## src/rtl/ifetch_if.sv

```systemverilog
// Instruction-memory read handshake between the fetch stage (master) and imem (slave).
// Signal suffixes are from the fetch stage's point of view.
interface ifetch_if;
  localparam int unsigned XLEN = 32;

  logic            imem_read_v_o;
  logic [XLEN-1:0] imem_addr_o;
  logic            imem_resp_v_i;
  logic [XLEN-1:0] imem_data_i;

  modport master (
    output imem_read_v_o,
    output imem_addr_o,
    input  imem_resp_v_i,
    input  imem_data_i
  );

  modport slave (
    input  imem_read_v_o,
    input  imem_addr_o,
    output imem_resp_v_i,
    output imem_data_i
  );
endinterface

```

## src/rtl/ifetch.sv

```systemverilog
// Instruction-fetch stage: owns the PC, issues single-outstanding imem reads, fills the F/D register.
// Optional performance counters are enabled with `define RVGA_IFETCH_PERF_EN.
module ifetch #(
  parameter logic [31:0] RESET_PC  = 32'h0000_0000,
  parameter logic [31:0] NOP_INSTR = 32'h0000_0013
) (
  input  logic        clk_i,
  input  logic        reset_i,
  ifetch_if.master    imem,
  input  logic        stall_v_i,
  input  logic        bubble_v_i,
  input  logic        redir_v_i,
  input  logic [31:0] redir_pc_i,
  output logic        instr_v_o,
  output logic [31:0] instr_o,
  output logic [31:0] pc_o
`ifdef RVGA_IFETCH_PERF_EN
  ,
  output logic [31:0] fetch_count_o,
  output logic [31:0] stall_count_o
`endif
);
  localparam int unsigned XLEN = 32;

  typedef enum logic [1:0] {WAIT, FETCH, HOLD, KILL} state_e;

  state_e          state_q;
  logic [XLEN-1:0] pc_q;
  logic [XLEN-1:0] addr_q;
  logic [XLEN-1:0] buf_instr_q;
  logic [XLEN-1:0] buf_pc_q;
  logic            instr_v_q;
  logic [XLEN-1:0] instr_q;
  logic [XLEN-1:0] instr_pc_q;

  logic [XLEN-1:0] pc_plus4_c;
  logic [XLEN-1:0] redir_target_c;
  logic            resp_c;
  logic            deliver_c;

  assign pc_plus4_c     = pc_q + XLEN'(4);
  assign redir_target_c = redir_pc_i & ~XLEN'(3);
  assign resp_c         = imem.imem_resp_v_i;
  assign deliver_c      = !redir_v_i && !stall_v_i &&
                          ((state_q == FETCH && resp_c && !bubble_v_i) || state_q == HOLD);

  // addr_q only moves when a new request is launched, so it stays put across KILL.
  assign imem.imem_read_v_o = (state_q == FETCH) || (state_q == KILL);
  assign imem.imem_addr_o   = addr_q;
  assign instr_v_o          = instr_v_q;
  assign instr_o            = instr_q;
  assign pc_o               = instr_pc_q;

  always_ff @(posedge clk_i) begin
    if (reset_i) begin
      state_q     <= WAIT;
      pc_q        <= RESET_PC;
      addr_q      <= RESET_PC;
      buf_instr_q <= '0;
      buf_pc_q    <= '0;
      instr_v_q   <= 1'b0;
      instr_q     <= NOP_INSTR;
      instr_pc_q  <= '0;
    end else if (redir_v_i) begin
      // A redirect overrides stall and any same-cycle response.
      pc_q        <= redir_target_c;
      instr_v_q   <= 1'b0;
      buf_instr_q <= '0;
      buf_pc_q    <= '0;
      state_q     <= ((state_q == FETCH || state_q == KILL) && !resp_c) ? KILL : WAIT;
    end else begin
      if (!stall_v_i) instr_v_q <= 1'b0;
      case (state_q)
        WAIT: begin
          if (!bubble_v_i) begin
            state_q <= FETCH;
            addr_q  <= pc_q;
          end
        end
        FETCH: begin
          if (resp_c) begin
            if (bubble_v_i) begin
              state_q <= WAIT;
            end else if (!stall_v_i) begin
              instr_v_q  <= 1'b1;
              instr_q    <= imem.imem_data_i;
              instr_pc_q <= pc_q;
              pc_q       <= pc_plus4_c;
              addr_q     <= pc_plus4_c;
            end else begin
              buf_instr_q <= imem.imem_data_i;
              buf_pc_q    <= pc_q;
              pc_q        <= pc_plus4_c;
              state_q     <= HOLD;
            end
          end
        end
        HOLD: begin
          if (!stall_v_i) begin
            instr_v_q  <= 1'b1;
            instr_q    <= buf_instr_q;
            instr_pc_q <= buf_pc_q;
            addr_q     <= pc_q;
            state_q    <= bubble_v_i ? WAIT : FETCH;
          end
        end
        KILL: begin
          if (resp_c) state_q <= WAIT;
        end
        default: state_q <= WAIT;
      endcase
    end
  end

`ifdef RVGA_IFETCH_PERF_EN
  logic [XLEN-1:0] fetch_count_q;
  logic [XLEN-1:0] stall_count_q;

  assign fetch_count_o = fetch_count_q;
  assign stall_count_o = stall_count_q;

  always_ff @(posedge clk_i) begin
    if (reset_i) begin
      fetch_count_q <= '0;
      stall_count_q <= '0;
    end else begin
      if (deliver_c) fetch_count_q <= fetch_count_q + XLEN'(1);
      if (stall_v_i) stall_count_q <= stall_count_q + XLEN'(1);
    end
  end
`endif
endmodule

```

## src/flat_wrapper.sv

```systemverilog
// flat-port wrapper written by rule: the top's interface ports become plain ports
module ifetch_flat 
#(
  parameter logic [31:0] RESET_PC  = 32'h0000_0000,
  parameter logic [31:0] NOP_INSTR = 32'h0000_0013
)
  (clk_i, reset_i, stall_v_i, bubble_v_i, redir_v_i, redir_pc_i, instr_v_o, instr_o, pc_o, imem_imem_read_v_o, imem_imem_addr_o, imem_imem_resp_v_i, imem_imem_data_i);
  ifetch_if imem_i ();
  input  logic clk_i;
  input  logic reset_i;
  input  logic stall_v_i;
  input  logic bubble_v_i;
  input  logic redir_v_i;
  input  logic [31:0] redir_pc_i;
  output logic instr_v_o;
  output logic [31:0] instr_o;
  output logic [31:0] pc_o;
  output wire logic [$bits(imem_i.imem_read_v_o)-1:0] imem_imem_read_v_o;
  output wire logic [$bits(imem_i.imem_addr_o)-1:0] imem_imem_addr_o;
  input wire logic [$bits(imem_i.imem_resp_v_i)-1:0] imem_imem_resp_v_i;
  input wire logic [$bits(imem_i.imem_data_i)-1:0] imem_imem_data_i;
  assign imem_imem_read_v_o = imem_i.imem_read_v_o;
  assign imem_imem_addr_o = imem_i.imem_addr_o;
  assign imem_i.imem_resp_v_i = imem_imem_resp_v_i;
  assign imem_i.imem_data_i = imem_imem_data_i;
  ifetch #(.RESET_PC(RESET_PC), .NOP_INSTR(NOP_INSTR)) u_core (.clk_i(clk_i), .reset_i(reset_i), .imem(imem_i), .stall_v_i(stall_v_i), .bubble_v_i(bubble_v_i), .redir_v_i(redir_v_i), .redir_pc_i(redir_pc_i), .instr_v_o(instr_v_o), .instr_o(instr_o), .pc_o(pc_o));
endmodule
```

## config.mk

```make
export PLATFORM = ihp-sg13g2
export DESIGN_NAME = ifetch_flat
export DESIGN_NICKNAME = d
export VERILOG_FILES = /design/src/rtl/ifetch_if.sv /design/src/rtl/ifetch.sv /design/src/flat_wrapper.sv
export SDC_FILE = /design/constraint.sdc
export NUM_CORES = 1
export LEC_CHECK = 0
export BUFFER_PORTS_ARGS = -buffer_cell sg13g2_buf_4
export CAP_MARGIN = 30
export CORE_MARGIN = 20
export CORE_UTILIZATION = 50
export DETAILED_ROUTE_END_ITERATION = 8
export GPL_TIMING_DRIVEN = 0
export PLACE_DENSITY_LB_ADDON = 0.2
export SLEW_MARGIN = 20
export SYNTH_ARGS = -nofsm -noshare
export SYNTH_HDL_FRONTEND = slang
export SYNTH_SLANG_ARGS = --single-unit
```

## constraint.sdc

```tcl
create_clock -name clk_i -period 1.7 [get_ports clk_i]
set_clock_uncertainty 0.2 [all_clocks]
set_input_delay 0.255 -clock clk_i [delete_from_list [all_inputs] [get_ports clk_i]]
set_output_delay 0.255 -clock clk_i [all_outputs]
set_load 0.01 [all_outputs]
```

# Word-level counts from Yosys, hierarchy flattened
# Cells that the tools add are included.
# Widths: inputs -> output; s select.
word_totals:
  ff_bits: 195
  word_cells: 75
op_classes:
  n_mux: 34
  n_reduce_logical: 15
  bitwise: 2
  n_eq_ne: 14
  addsub: 1
ops:
  columns: ["operator", "n"]
  rows:
  - ["$mux 32", 16]
  - ["$pmux 32 s2", 2]
  - ["$pmux 32 s3", 1]
  - ["$add 32x3->32 const B", 1]
  - ["$mux 2", 8]
  - ["$ne 3x3->1 const B", 4]
  - ["$ne 2x2->1 const B", 5]
  - ["$pmux 2 s4", 1]
  - ["$reduce_and 7->1", 1]
  - ["$reduce_and 3->1", 2]
  - ["$reduce_and 6->1", 1]
  - ["$reduce_bool 2->1", 3]
  - ["$mux 1", 5]
  - ["$reduce_and 5->1", 1]
  - ["$eq 2x2->1 const B", 2]
  - ["$ne 4x4->1 const B", 1]
  - ["$reduce_and 4->1", 1]
  - ["$reduce_bool 3->1", 1]
  - ["$eq 2x1->1 const B", 1]
  - ["$logic_not 2->1", 1]
  - ["$ne 2x1->1 const B", 1]
  - ["$not 1->1", 2]
  - ["$pmux 1 s2", 1]
  - ["$reduce_or 2->1", 1]
  - ["3 further kinds", 3]

# Logic depth before layout (Yosys ltp)
# Gate-level depths: netlist (run 1).
depth:
  word_depth: 5
  ltp_mapped: 9

# Worst setup path before layout (run 1)
# OpenSTA, ideal clock, no wires.
synth_timing:
  kind: "in2reg"
  startpoint: "input port bubble_v_i"
  endpoint: "register u_core.pc_q[25]"
  setup_time_ns: 0.128
  path_stages: 7
  slack_ns: 0.238
  arrival_ns: 1.133
  path_cell_list: "buf_2 > nor2b_1 > nand2_1 > buf_2 > nor4_1 > xnor2_1 > a21oi_1"
synth_between:
  elab_chain_len: 2
synth_rtl:
  columns: ["element", "line_no", "rtl"]
  rows:
  - ["start: declaration", "flat_wrapper.sv:12", "input logic bubble_v_i;"]
  - ["$ne 2x1->1 (no source line)", null, null]
  - ["$reduce_and 3->1 (no source line)", null, null]
  - ["end signal: assignment", "ifetch.sv:66", "pc_q <= redir_target_c;"]
  - ["end signal: assignment", "ifetch.sv:88", "pc_q <= pc_plus4_c;"]
  - ["end signal: assignment", "ifetch.sv:93", "pc_q <= pc_plus4_c;"]
  - ["end: declaration", "ifetch.sv:28", "logic [XLEN-1:0] pc_q;"]
# Every way passes these cells.
# A chain may end at the register's enable or synchronous reset.

# Worst setup path after layout (run 1)
layout_timing:
  startpoint: "input port bubble_v_i"
  endpoint: "register u_core.addr_q[27], in the netlist u_core.imem.imem_addr_o[27]"
layout_between:
  elab_chain_len: 2
  elab_cells_between_ends: 3
layout_rtl:
  columns: ["element", "line_no", "rtl"]
  rows:
  - ["$ne 2x2->1 (no source line)", null, null]
  - ["$reduce_and 7->1 (no source line) (*)", null, null]
  - ["end signal: assignment", "ifetch.sv:77", "addr_q <= pc_q;"]
  - ["end signal: assignment", "ifetch.sv:89", "addr_q <= pc_plus4_c;"]
  - ["end signal: assignment", "ifetch.sv:103", "addr_q <= pc_q;"]
  - ["end: declaration", "ifetch.sv:29", "logic [XLEN-1:0] addr_q;"]
# Mark *: on every way between the ends. The rest lies on a longest branch, timed or not.

==> results of run 1 <==
final timing paths:
path | slack [ns] | end | startpoint | depth (start not counted)
setup / recovery | 0.02 | u_core.imem.imem_addr_o[27] | bubble_v_i | 10
hold / removal | 0.03 | u_core.instr_o[31] | reset_i | 3
setup reg to reg | 0.03 | u_core.imem.imem_addr_o[23] | u_core.pc_q[12] | 8
hold reg to reg | 0.09 | u_core.buf_instr_q[11] | u_core.buf_instr_q[11] | 2
layout make-up:
type / instances / share of cell area [%]
flip-flops and latches: 187 / 35.82
multi-input cells: 770 / 30.44
repair buffers: 324 / 17.61
clock buffers: 49 / 5.876
tie cells: 191 / 5.415
plain buffers: 115 / 4.558
inverters: 8 / 0.1701
clock inverters: 5 / 0.1063
power by group:
| part | internal (mW) | switching [mW] |
|---|---|---|
| combinational | 0.554 | 0.549 |
| sequential | 6.15 | 0.0580 |
| clock | 2.80 | 1.41 |
through the flow:
step | setup slack (ns) | cell area, sq um
6_report | 0.02320 | 25600
5_1_grt | -0.03429 | 25600
4_1_cts | -0.02266 | 25080
3_5_place_dp | -0.5678 | 22000
3_3_place_gp | -0.08527 | 21420
2_1_floorplan | 0.2384 | 19120
synth_stat cells (2+ instances only):
| master | n |
|---|---|
| nor2b_1 | 9 |
| dfrbpq_1 | 187 |
| mux2_1 | 61 |
| nand4_1 | 24 |
| nor3_1 | 73 |
| a221oi_1 | 3 |
| a22oi_1 | 6 |
| xor2_1 | 33 |
| nand3_1 | 25 |
| nand2b_1 | 5 |
| or2_1 | 9 |
| buf_8 | 4 |
| nand2_1 | 156 |
| o21ai_1 | 57 |
| and4_1 | 4 |
| a21oi_1 | 111 |
| inv_1 | 8 |
| nor2_1 | 133 |
| buf_4 | 2 |
| xnor2_1 | 26 |
| nor4_2 | 2 |
| buf_1 | 79 |
| nor4_1 | 17 |
| and2_1 | 13 |
| buf_2 | 37 |
worst register-to-register path, stage delays in order (launching register included):
cell	delay, ns
dfrbpq_1	0.19
buf_8	0.09
and4_1	0.18
nand4_1	0.22
buf_2	0.15
buf_8	0.10
nor4_2	0.16
xnor2_1	0.16
a21oi_1	0.09
flip-flops by register name (all words and copies together) (netlist names):
register                 cells
u_core.buf_instr_q          32
u_core.instr_o              32
u_core.buf_pc_q             30
u_core.imem.imem_addr_o     30
u_core.pc_o                 30
u_core.pc_q                 30
u_core.state_q               2
u_core.instr_v_o             1
metal layers:
metal | routed length, um | vias to the layer above
Metal1 | - | 4734
Metal2 | 23710 | 4260
Metal3 | 19550 | 328
Metal4 | 2508 | 2
Metal5 | 16 | -
cell families after synthesis:
kind of cell / share of synthesized area [%]
other: 0.08178
AND/OR/NAND/NOR: 21.99
AO/OA/AOI/OAI: 9.198
multiplexers: 6.235
buffers and inverters: 6.062
XOR/XNOR: 4.825
flip-flops: 51.61
cell usage in the layout, fill, tap and decap left out, types with 5 or more instances in the layout:
cell type / instances
tiehi: 187
dfrbpq_1: 183
buf_4: 178
nand2_1: 153
nor2_1: 130
buf_1: 113
a21oi_1: 109
dlygate4sd3_1: 66
buf_8: 64
mux2_1: 61
o21ai_1: 57
nor3_1: 56
buf_2: 51
xor2_1: 33
xnor2_1: 26
nand3_1: 25
nand4_1: 24
nor3_2: 18
buf_16: 16
nor4_2: 14
inv_1: 13
and2_1: 11
or2_1: 9
nor2b_1: 8
a22oi_1: 6
nand2b_1: 5
nor4_1: 5
what timing repair did:
item,CTS,global route
setup buffers,7,13
endpoints found under the setup margin,178,152
gates resized for setup,97,76
endpoints found under the hold margin,96,0
hold buffers,66,0
pin swaps,8,13
==> summary.txt, run 1 <==
Clock network
  • TritonCTS clock tree: built
  • Clk buf depth: 3
  • Clock latency on the worst-skew pair: 0.37 ns
  • Clock-pin slew on the worst setup and hold paths: 0.03 ns
  • Inserted Clock Buffers: 49
  • # clock sinks: 187
  • Clk root buf: buf_8
  • H-tree Lvls: 5

Global routing
  • Vias in the first global route: 9357
  • Metal4 usage: 0.2116%
  • Initial antenna violation count: 0
  • Largest net degree at the start of global routing: 17
  • Routing usage on Metal2: 29.46%
  • GR Util Metal3: 17.49%
  • Busiest grt layer: Metal2
  • Total grt overflow: 0
  • First-pass GRT wire length: 67.83 mm
  • GRT Util Overall: 11.46%

Finish
  • Final std cells w/o fill: 1649
  • Share of layout cells above drive strength 1: 21.59%
  • Sequential Area: 9168 sq um
  • ANT cells: 0
  • FILL cells: 1547
  • Area grow syn2layout: 44.21%
  • Util after Layout: 73.45%
  • Multi-input logic area: 7793 sq um
  • Fin nets: 1716

STA
  • Final Hold Fails: 0
  • Max Freq: 596.4 MHz
  • Sum Neg Setup Slack: 0 ns
  • Final setup fails: 0
  • Final period util: 98.64%
  • Slew margin rel.: 88.22%
  • Crit path time final: 1.677 ns
  • WHS: 0.03436 ns
  • Max-fanout violation count: 1
  • Fin. max-slew vios: 0
  • Worst slew pin tran: 0.2953 ns

Setup path
  • CP arrival: 1.72 ns
  • Buf+Inv Stages, Crit Path: 6
  • Setup crit end kind: register
  • CP max stage delay: 0.42 ns
  • Worst-path fanout max: 8
  • Most used cell, CP: buf_2
  • Critical-path top delay cell: dlygate4sd3_1
  • Cell family with most CP delay: buffers and inverters
  • Critical path launch point type: input port
  • Crit path required time: 1.74 ns
  • Critical-path cell list: buf_2, dlygate4sd3_1, nor2_2, a22oi_1, nand2_2, buf_2, buf_4, buf_2, buf_2, a21oi_1
  • Setup CP Type: input port to register

Placement
  • RD Place Congestion: 0.5344
  • Port bufs: 158
  • Placed cells: 1516
  • DP Wirelength: 34.62 mm

Synthesis
  • Sequential-to-total area share from yosys stat: 51.61%
  • Seq cells post-synth: 187
  • Cells after Synth: 1089
  • Yosys warns: 1
  • Main flop type after synthesis: dfrbpq_1
  • Post-Synthesis Cell Area: 17750 sq um
  • Synth Area per Inst: 16.30 sq um
  • Area leader, netlist: dfrbpq_1
  • Top cells by area, synth: dfrbpq_1 (52%), nand2_1 (6.4%), mux2_1 (6.2%), a21oi_1 (5.7%), nor2_1 (5.4%)
  • Synth top area share: 51.61%
  • Post-synth cell types: 30

Power
  • Maximum vdd drop: 11800 uV
  • Cell Pwr Density: 450.1 nW/um^2
  • Overall power: 11.52 mW
  • Leakage: 783.7 nW

Detailed routing
  • 1st-iter DRT viols: 585
  • DRC violations left: 0
  • DR pass1 iterations: 5
  • DR vias/cell: 5.654
  • Via count: 9324
  • Routed length per instance: 27.76 um
  • WL final: 45.78 mm
  • Antenna-violating nets left: 0

Floorplanning
  • Row cnt: 49
  • Tapcells: 0
  • Die height: 228.4 um
  • Die width: 228.4 um
  • Die ar.: 52170 sq um
  • CORE AREA: 34850 sq um
  • Num ports: 168
  • Initial cell density of the core: 50.93%

Status
  • Failing checks: fanout limit
  • Status: complete, but fails checks

Min path
  • Hold WC Path Type: input port to register

Run
  • MaxCap Viol Count: 0
Note: power is estimated with default switching activity, not from simulation.
==> inputs of run 2 (changes only) <==
--- a/config.mk
+++ b/config.mk
@@ -7,8 +7,10 @@
 export LEC_CHECK = 0
 export BUFFER_PORTS_ARGS = -buffer_cell sg13g2_buf_4
 export CAP_MARGIN = 30
+export CORE_ASPECT_RATIO = 0.75
 export CORE_MARGIN = 20
 export CORE_UTILIZATION = 50
+export CTS_CLUSTER_SIZE = 8
 export DETAILED_ROUTE_END_ITERATION = 8
 export GPL_TIMING_DRIVEN = 0
 export PLACE_DENSITY_LB_ADDON = 0.2
==> run 2 against run 1 <==
- the run still ends with fanout limit unresolved
- total power about the same
- combinational power about the same
- sequential power is essentially flat
- highest routed layer unchanged
- fmax down 0.38%
- clock power hardly changed
- register-to-register slack is essentially flat
- global-route usage grew 0.13 points
- critical path depth did not move
- flip-flop and latch count is the same
- non-clock buffer count fell by 1
- critical path type is now register to register
==> summary.txt, run 2 (synthesis gave the netlist of run 1 again) <==
Floorplanning
  • Die height: 203.2 um
  • CORE AREA: 34440 sq um
  • Tapcells: 0
  • Row cnt: 42
  • Die ar.: 52330 sq um
  • Num ports: 168
  • Initial cell density of the core: 51.53%
  • Die width: 257.6 um

Detailed routing
  • Routed length per instance: 28.26 um
  • DR pass1 iterations: 4
  • Via count: 9280
  • DRC violations left: 0
  • WL final: 46.58 mm
  • DR vias/cell: 5.631
  • Antenna-violating nets left: 0
  • 1st-iter DRT viols: 589

Clock network
  • Clk root buf: buf_8
  • H-tree Lvls: 5
  • # clock sinks: 187
  • Clock-pin slew on the worst setup and hold paths: 0.03 ns
  • Clk buf depth: 3
  • TritonCTS clock tree: built
  • Clock latency on the worst-skew pair: 0.38 ns
  • Inserted Clock Buffers: 49

STA
  • Fin. max-slew vios: 0
  • Max-fanout violation count: 1
  • Slew margin rel.: 85.89%
  • RSZ-0062 raised after global routing: true
  • Final Hold Fails: 0
  • Final period util: 99.01%
  • Final setup fails: 0
  • Crit path time final: 1.683 ns
  • Max Freq: 594.1 MHz
  • WHS: 0.03065 ns
  • Worst slew pin tran: 0.3538 ns
  • Sum Neg Setup Slack: 0 ns

Status
  • Failing checks: fanout limit
  • Status: complete, but fails checks

Placement
  • RD Place Congestion: 0.5159
  • DP Wirelength: 35.56 mm
  • Placed cell areas: 22000 sq um
  • Port bufs: 158

Global routing
  • Total grt overflow: 0
  • GR Util Metal3: 19.45%
  • Routing usage on Metal2: 27.49%
  • Metal4 usage: 0.1729%
  • Initial antenna violation count: 0
  • GRT Util Overall: 11.59%
  • Vias in the first global route: 9495
  • First-pass GRT wire length: 69.70 mm
  • Largest net degree at the start of global routing: 17
  • Busiest grt layer: Metal2

Setup path
  • Worst r2r src: u_core.pc_q[4]
  • Critical-path top delay cell: dfrbpq_1
  • CP Depth: 10
  • Critical-path cell list: buf_8, buf_4, and4_1, nand4_1, buf_2, buf_2, buf_8, nor4_2, xnor2_1, a21oi_1
  • R2R Path End: u_core.imem.imem_addr_o[20]
  • Crit path required time: 1.75 ns
  • Worst setup startpoint: u_core.pc_q[4]
  • CP max stage delay: 0.19 ns
  • Worst-path fanout max: 8
  • Buf+Inv Stages, Crit Path: 5
  • Setup crit end kind: register
  • Worst reg2reg setup slack: 0.02 ns
  • Setup CP Type: register to register
  • Critical path launch point type: register
  • CP arrival: 1.73 ns
  • Worst setup endpoint: u_core.imem.imem_addr_o[20]
  • Cell family with most CP delay: buffers and inverters
  • R2R depth: 10

Min path
  • Hold Crit Depth: 5
  • Hold WC Path Type: input port to register

Finish
  • Fin nets: 1715
  • FILL cells: 1481
  • Area grow syn2layout: 43.49%
  • Most frequent cells in the layout: dfrbpq_1 (187), tiehi (187), buf_4 (182), nand2_1 (154), nor2_1 (131)
  • Final Cell Area: 25470 sq um
  • Share of layout cells above drive strength 1: 21.00%
  • ANT cells: 0

Power
  • Maximum vdd drop: 9396 uV
  • Overall power: 11.53 mW
  • Leakage: 770.5 nW
  • Cell Pwr Density: 452.7 nW/um^2

Run
  • MaxCap Viol Count: 0
-- run 2: power by group --
part | internal, mW | switching [mW]
sequential | 6.15 | 0.0556
combinational | 0.546 | 0.551
clock | 2.80 | 1.43
total | 9.49 | 2.04
-- run 2: worst min path at each step --
stage,startpoint,endpoint,slack [ns]
after floorplan,u_core.buf_instr_q[0],u_core.buf_instr_q[0],0.08
after global placement,u_core.buf_instr_q[5],u_core.buf_instr_q[5],0.08
after detailed placement,u_core.buf_instr_q[2],u_core.buf_instr_q[2],0.09
after CTS,stall_v_i,u_core.instr_v_o,0.009
after global routing,imem_imem_resp_v_i,u_core.pc_q[20],0.005
final,imem_imem_resp_v_i,u_core.pc_q[20],0.03
-- run 2: layout make-up --
class,instances,area [sq um],share of cell area (%)
Sequential cell,187,9161,35.97
Multi-Input combinational cell,770,7724,30.32
Timing Repair Buffer,323,4505,17.69
Clock buffer,49,1504,5.905
Tie cell,191,1386,5.442
Buffer,115,1119,4.395
Inverter,8,43.55,0.1710
Clock inverter,5,27.22,0.1069
-- run 2: through the flow --
step,instances,setup WS [ns],utilization [%]
after global routing,1648,-0.02538,73.95
after CTS,1644,0.001503,72.96
final,1648,0.01682,73.95
after floorplan,1278,0.2384,-
after detailed placement,1516,-0.5843,63.86
after global placement,1436,-0.1934,62.17
-- run 2: worst reg2reg max path, stage by stage (launching register included) --
cell      delay (ns)
dfrbpq_1        0.19
buf_8           0.07
buf_4           0.11
and4_1          0.18
nand4_1         0.11
buf_2           0.12
buf_2           0.11
buf_8           0.10
nor4_2          0.16
xnor2_1         0.12
a21oi_1         0.08
-- run 2: timing repair --
item,in CTS,in global routing
setup endpoints to repair,174,149
gates resized for setup,99,55
endpoints found under the hold margin,96,0
hold buffers,66,0
setup buffers,8,11
pin swaps,8,14
-- run 2: routing by layer --
metal,routed length (um),part of all wire (%),vias to the layer above
Metal1,-,-,4728
Metal2,23450,50,4271
Metal3,21270,46,271
Metal4,1776,3.8,10
Metal5,77,0.17,-
==> inputs of run 3 (changes only) <==
--- a/config.mk
+++ b/config.mk
@@ -12,7 +12,6 @@
 export CORE_UTILIZATION = 50
 export CTS_CLUSTER_SIZE = 8
 export DETAILED_ROUTE_END_ITERATION = 8
-export GPL_TIMING_DRIVEN = 0
 export PLACE_DENSITY_LB_ADDON = 0.2
 export SLEW_MARGIN = 20
 export SYNTH_ARGS = -nofsm -noshare
==> run 3 against run 2 <==
- the run still ends with fanout limit unresolved
- combinational power is 11% lower
- clock power about the same
- highest routed layer is now Metal4
- clock-buffer cell count did not move
- global-route usage shrank 1.2 points
- critical path depth is 2 lower
- via count down 4.8%
- hold slack better by 0.063 ns
- fmax rose by 4.2%
- largest power group unchanged
- first-iteration DRC count is 27% lower
- final area down 3.5%
- non-clock buffer count fell by 40
==> summary.txt, run 3 (synthesis gave the netlist of run 1 again) <==
Floorplanning
  • Die height: 203.2 um
  • Row cnt: 42
  • Tapcells: 0
  • Die width: 257.6 um
  • Die ar.: 52330 sq um
  • CORE AREA: 34440 sq um
  • Initial cell density of the core: 51.53%
  • Num ports: 168

Detailed routing
  • DR pass1 iterations: 5
  • Metal4 Wirelength: 1.339 mm
  • Antenna-violating nets left: 0
  • 1st-iter DRT viols: 431
  • WL final: 41.30 mm
  • Metal2 Wirelength: 22.74 mm
  • Via count: 8838
  • Metal3 Wirelength: 17.22 mm
  • Routed length per instance: 25.68 um
  • DRC violations left: 0
  • DR vias/cell: 5.496

Setup path
  • CP max stage delay: 0.38 ns
  • Worst reg2reg setup slack: 0.10 ns
  • Critical-path cell list: dlygate4sd3_1, buf_4, nor2b_2, nand2_1, buf_1, nor4_1, xnor2_1, a21oi_1
  • CP arrival: 1.66 ns
  • Critical path launch point type: input port
  • Setup crit end kind: register
  • Worst-path fanout max: 8
  • Crit path required time: 1.75 ns
  • Critical-path top delay cell: dlygate4sd3_1
  • Setup CP Type: input port to register

Power
  • Cell-internal power: 9.456 mW
  • Comb pwr share: 8.5%
  • Leakage: 796.3 nW
  • NetSw: 1.985 mW
  • Cell Pwr Density: 465.7 nW/um^2
  • Switching Share: 17.35%
  • Clk network pwr share: 37.0%
  • Overall power: 11.44 mW
  • Sequential fraction of design power: 54.4%
  • Maximum vdd drop: 12680 uV

Finish
  • Area grow syn2layout: 38.41%
  • FILL cells: 1588
  • Sequential Area: 9161 sq um
  • Fin nets: 1675
  • Most frequent cells in the layout: dfrbpq_1 (187), tiehi (187), buf_4 (169), nand2_1 (155), nor2_1 (132)
  • ANT cells: 0
  • Multi-input logic area: 7515 sq um
  • Share of layout cells above drive strength 1: 16.23%

STA
  • Final Worst Setup Slack: 0.08414 ns
  • Max-fanout violation count: 1
  • Crit path time final: 1.616 ns
  • Final Hold Fails: 0
  • Final period util: 95.05%
  • Max Freq: 618.9 MHz
  • Worst slew pin tran: 0.2937 ns
  • RSZ-0062 raised after global routing: false
  • Sum Neg Setup Slack: 0 ns
  • Slew margin rel.: 88.29%
  • Fin. max-slew vios: 0
  • Final setup fails: 0

Clock network
  • TritonCTS clock tree: built
  • Clock latency on the worst-skew pair: 0.37 ns
  • Clock-pin slew on the worst setup and hold paths: 0.03 ns
  • H-tree Lvls: 5
  • Clk buf depth: 3
  • Clk root buf: buf_8
  • # clock sinks: 187
  • Inserted Clock Buffers: 49

Global routing
  • Vias in the first global route: 9283
  • GRT Util Overall: 10.42%
  • Routing usage on Metal2: 26.34%
  • Initial antenna violation count: 0
  • Total grt overflow: 0
  • Busiest grt layer: Metal2
  • GR Util Metal3: 15.90%
  • Metal4 usage: 0.5600%
  • First-pass GRT wire length: 63.78 mm
  • Largest net degree at the start of global routing: 17

Placement
  • DP Wirelength: 30.61 mm
  • Setup WS pre-CTS: -0.01328 ns
  • Port bufs: 161
  • RD Place Congestion: 0.5166

Status
  • Status: complete, but fails checks
  • Failing checks: fanout limit

Run
  • MaxCap Viol Count: 0

Min path
  • Hold WC Path Type: register to register
-- run 3: routing by layer --
layer / share of wire, % / vias up
Metal3: 42 / 196
Metal2: 55 / 3988
Metal5: 0 / -
Metal4: 3.2 / 0
Metal1: - / 4654
-- run 3: path summary, 6_finish.rpt --
path / startpoint / end / cells after the start
setup / recovery: imem_imem_resp_v_i / u_core.pc_q[21] / 8
setup reg to reg: u_core.pc_q[10] / u_core.imem.imem_addr_o[20] / 7
hold reg to reg: u_core.buf_pc_q[13] / u_core.buf_pc_q[13] / 2
hold / removal: u_core.buf_pc_q[13] / u_core.buf_pc_q[13] / 2
-- run 3: timing repair --
action                                  CTS  global route
endpoints found under the setup margin   24            97
gates resized for setup                   1             5
hold endpoints to repair                 97             0
hold buffers                             70             0
pin swaps                                 0             2
setup buffers                             0             3
-- run 3: stage by stage --
| stage | hold slack, ns | cells | area (sq um) | utilization (%) |
|---|---|---|---|---|
| final | 0.09341 | 1608 | 24570 | 71.33 |
| after global routing | 0.1078 | 1608 | 24570 | 71.33 |
| after CTS | 0.09383 | 1605 | 24530 | 71.21 |
| after detailed placement | 0.08617 | 1481 | 21850 | 63.44 |
| after global placement | 0.08233 | 1481 | 21850 | 63.44 |
| after floorplan | 0.07731 | 1278 | 19120 | - |
-- run 3: area by class of cell --
cell class | count | share of cell area (%)
sequential | 187 | 37.29
multi-input combinational | 770 | 30.59
timing repair buffer | 398 | 20.07
clock buffer | 49 | 6.122
tie | 191 | 5.642
inverter | 8 | 0.1772
clock inverter | 5 | 0.1108
-- run 3: power by group through the flow --
| stage | registers [mW] | clock network (mW) | logic [mW] |
|---|---|---|---|
| 5_1_grt | 6.24 | 4.46 | 1.06 |
| 6_report | 6.23 | 4.24 | 0.975 |
| 4_1_cts | 6.23 | 4.25 | 0.965 |
| 2_1_floorplan | 6.26 | 0 | 0.481 |
| 3_5_place_dp | 6.28 | 0 | 0.852 |
| 3_3_place_gp | 6.28 | 0 | 0.840 |
-- run 3: critical path: cells and delay by family --
kind	cells	cell delay, ns
AO/OA/AOI/OAI	1	0.08
AND/OR/NAND/NOR	3	0.50
buffers and inverters	3	0.69
XOR/XNOR	1	0.14
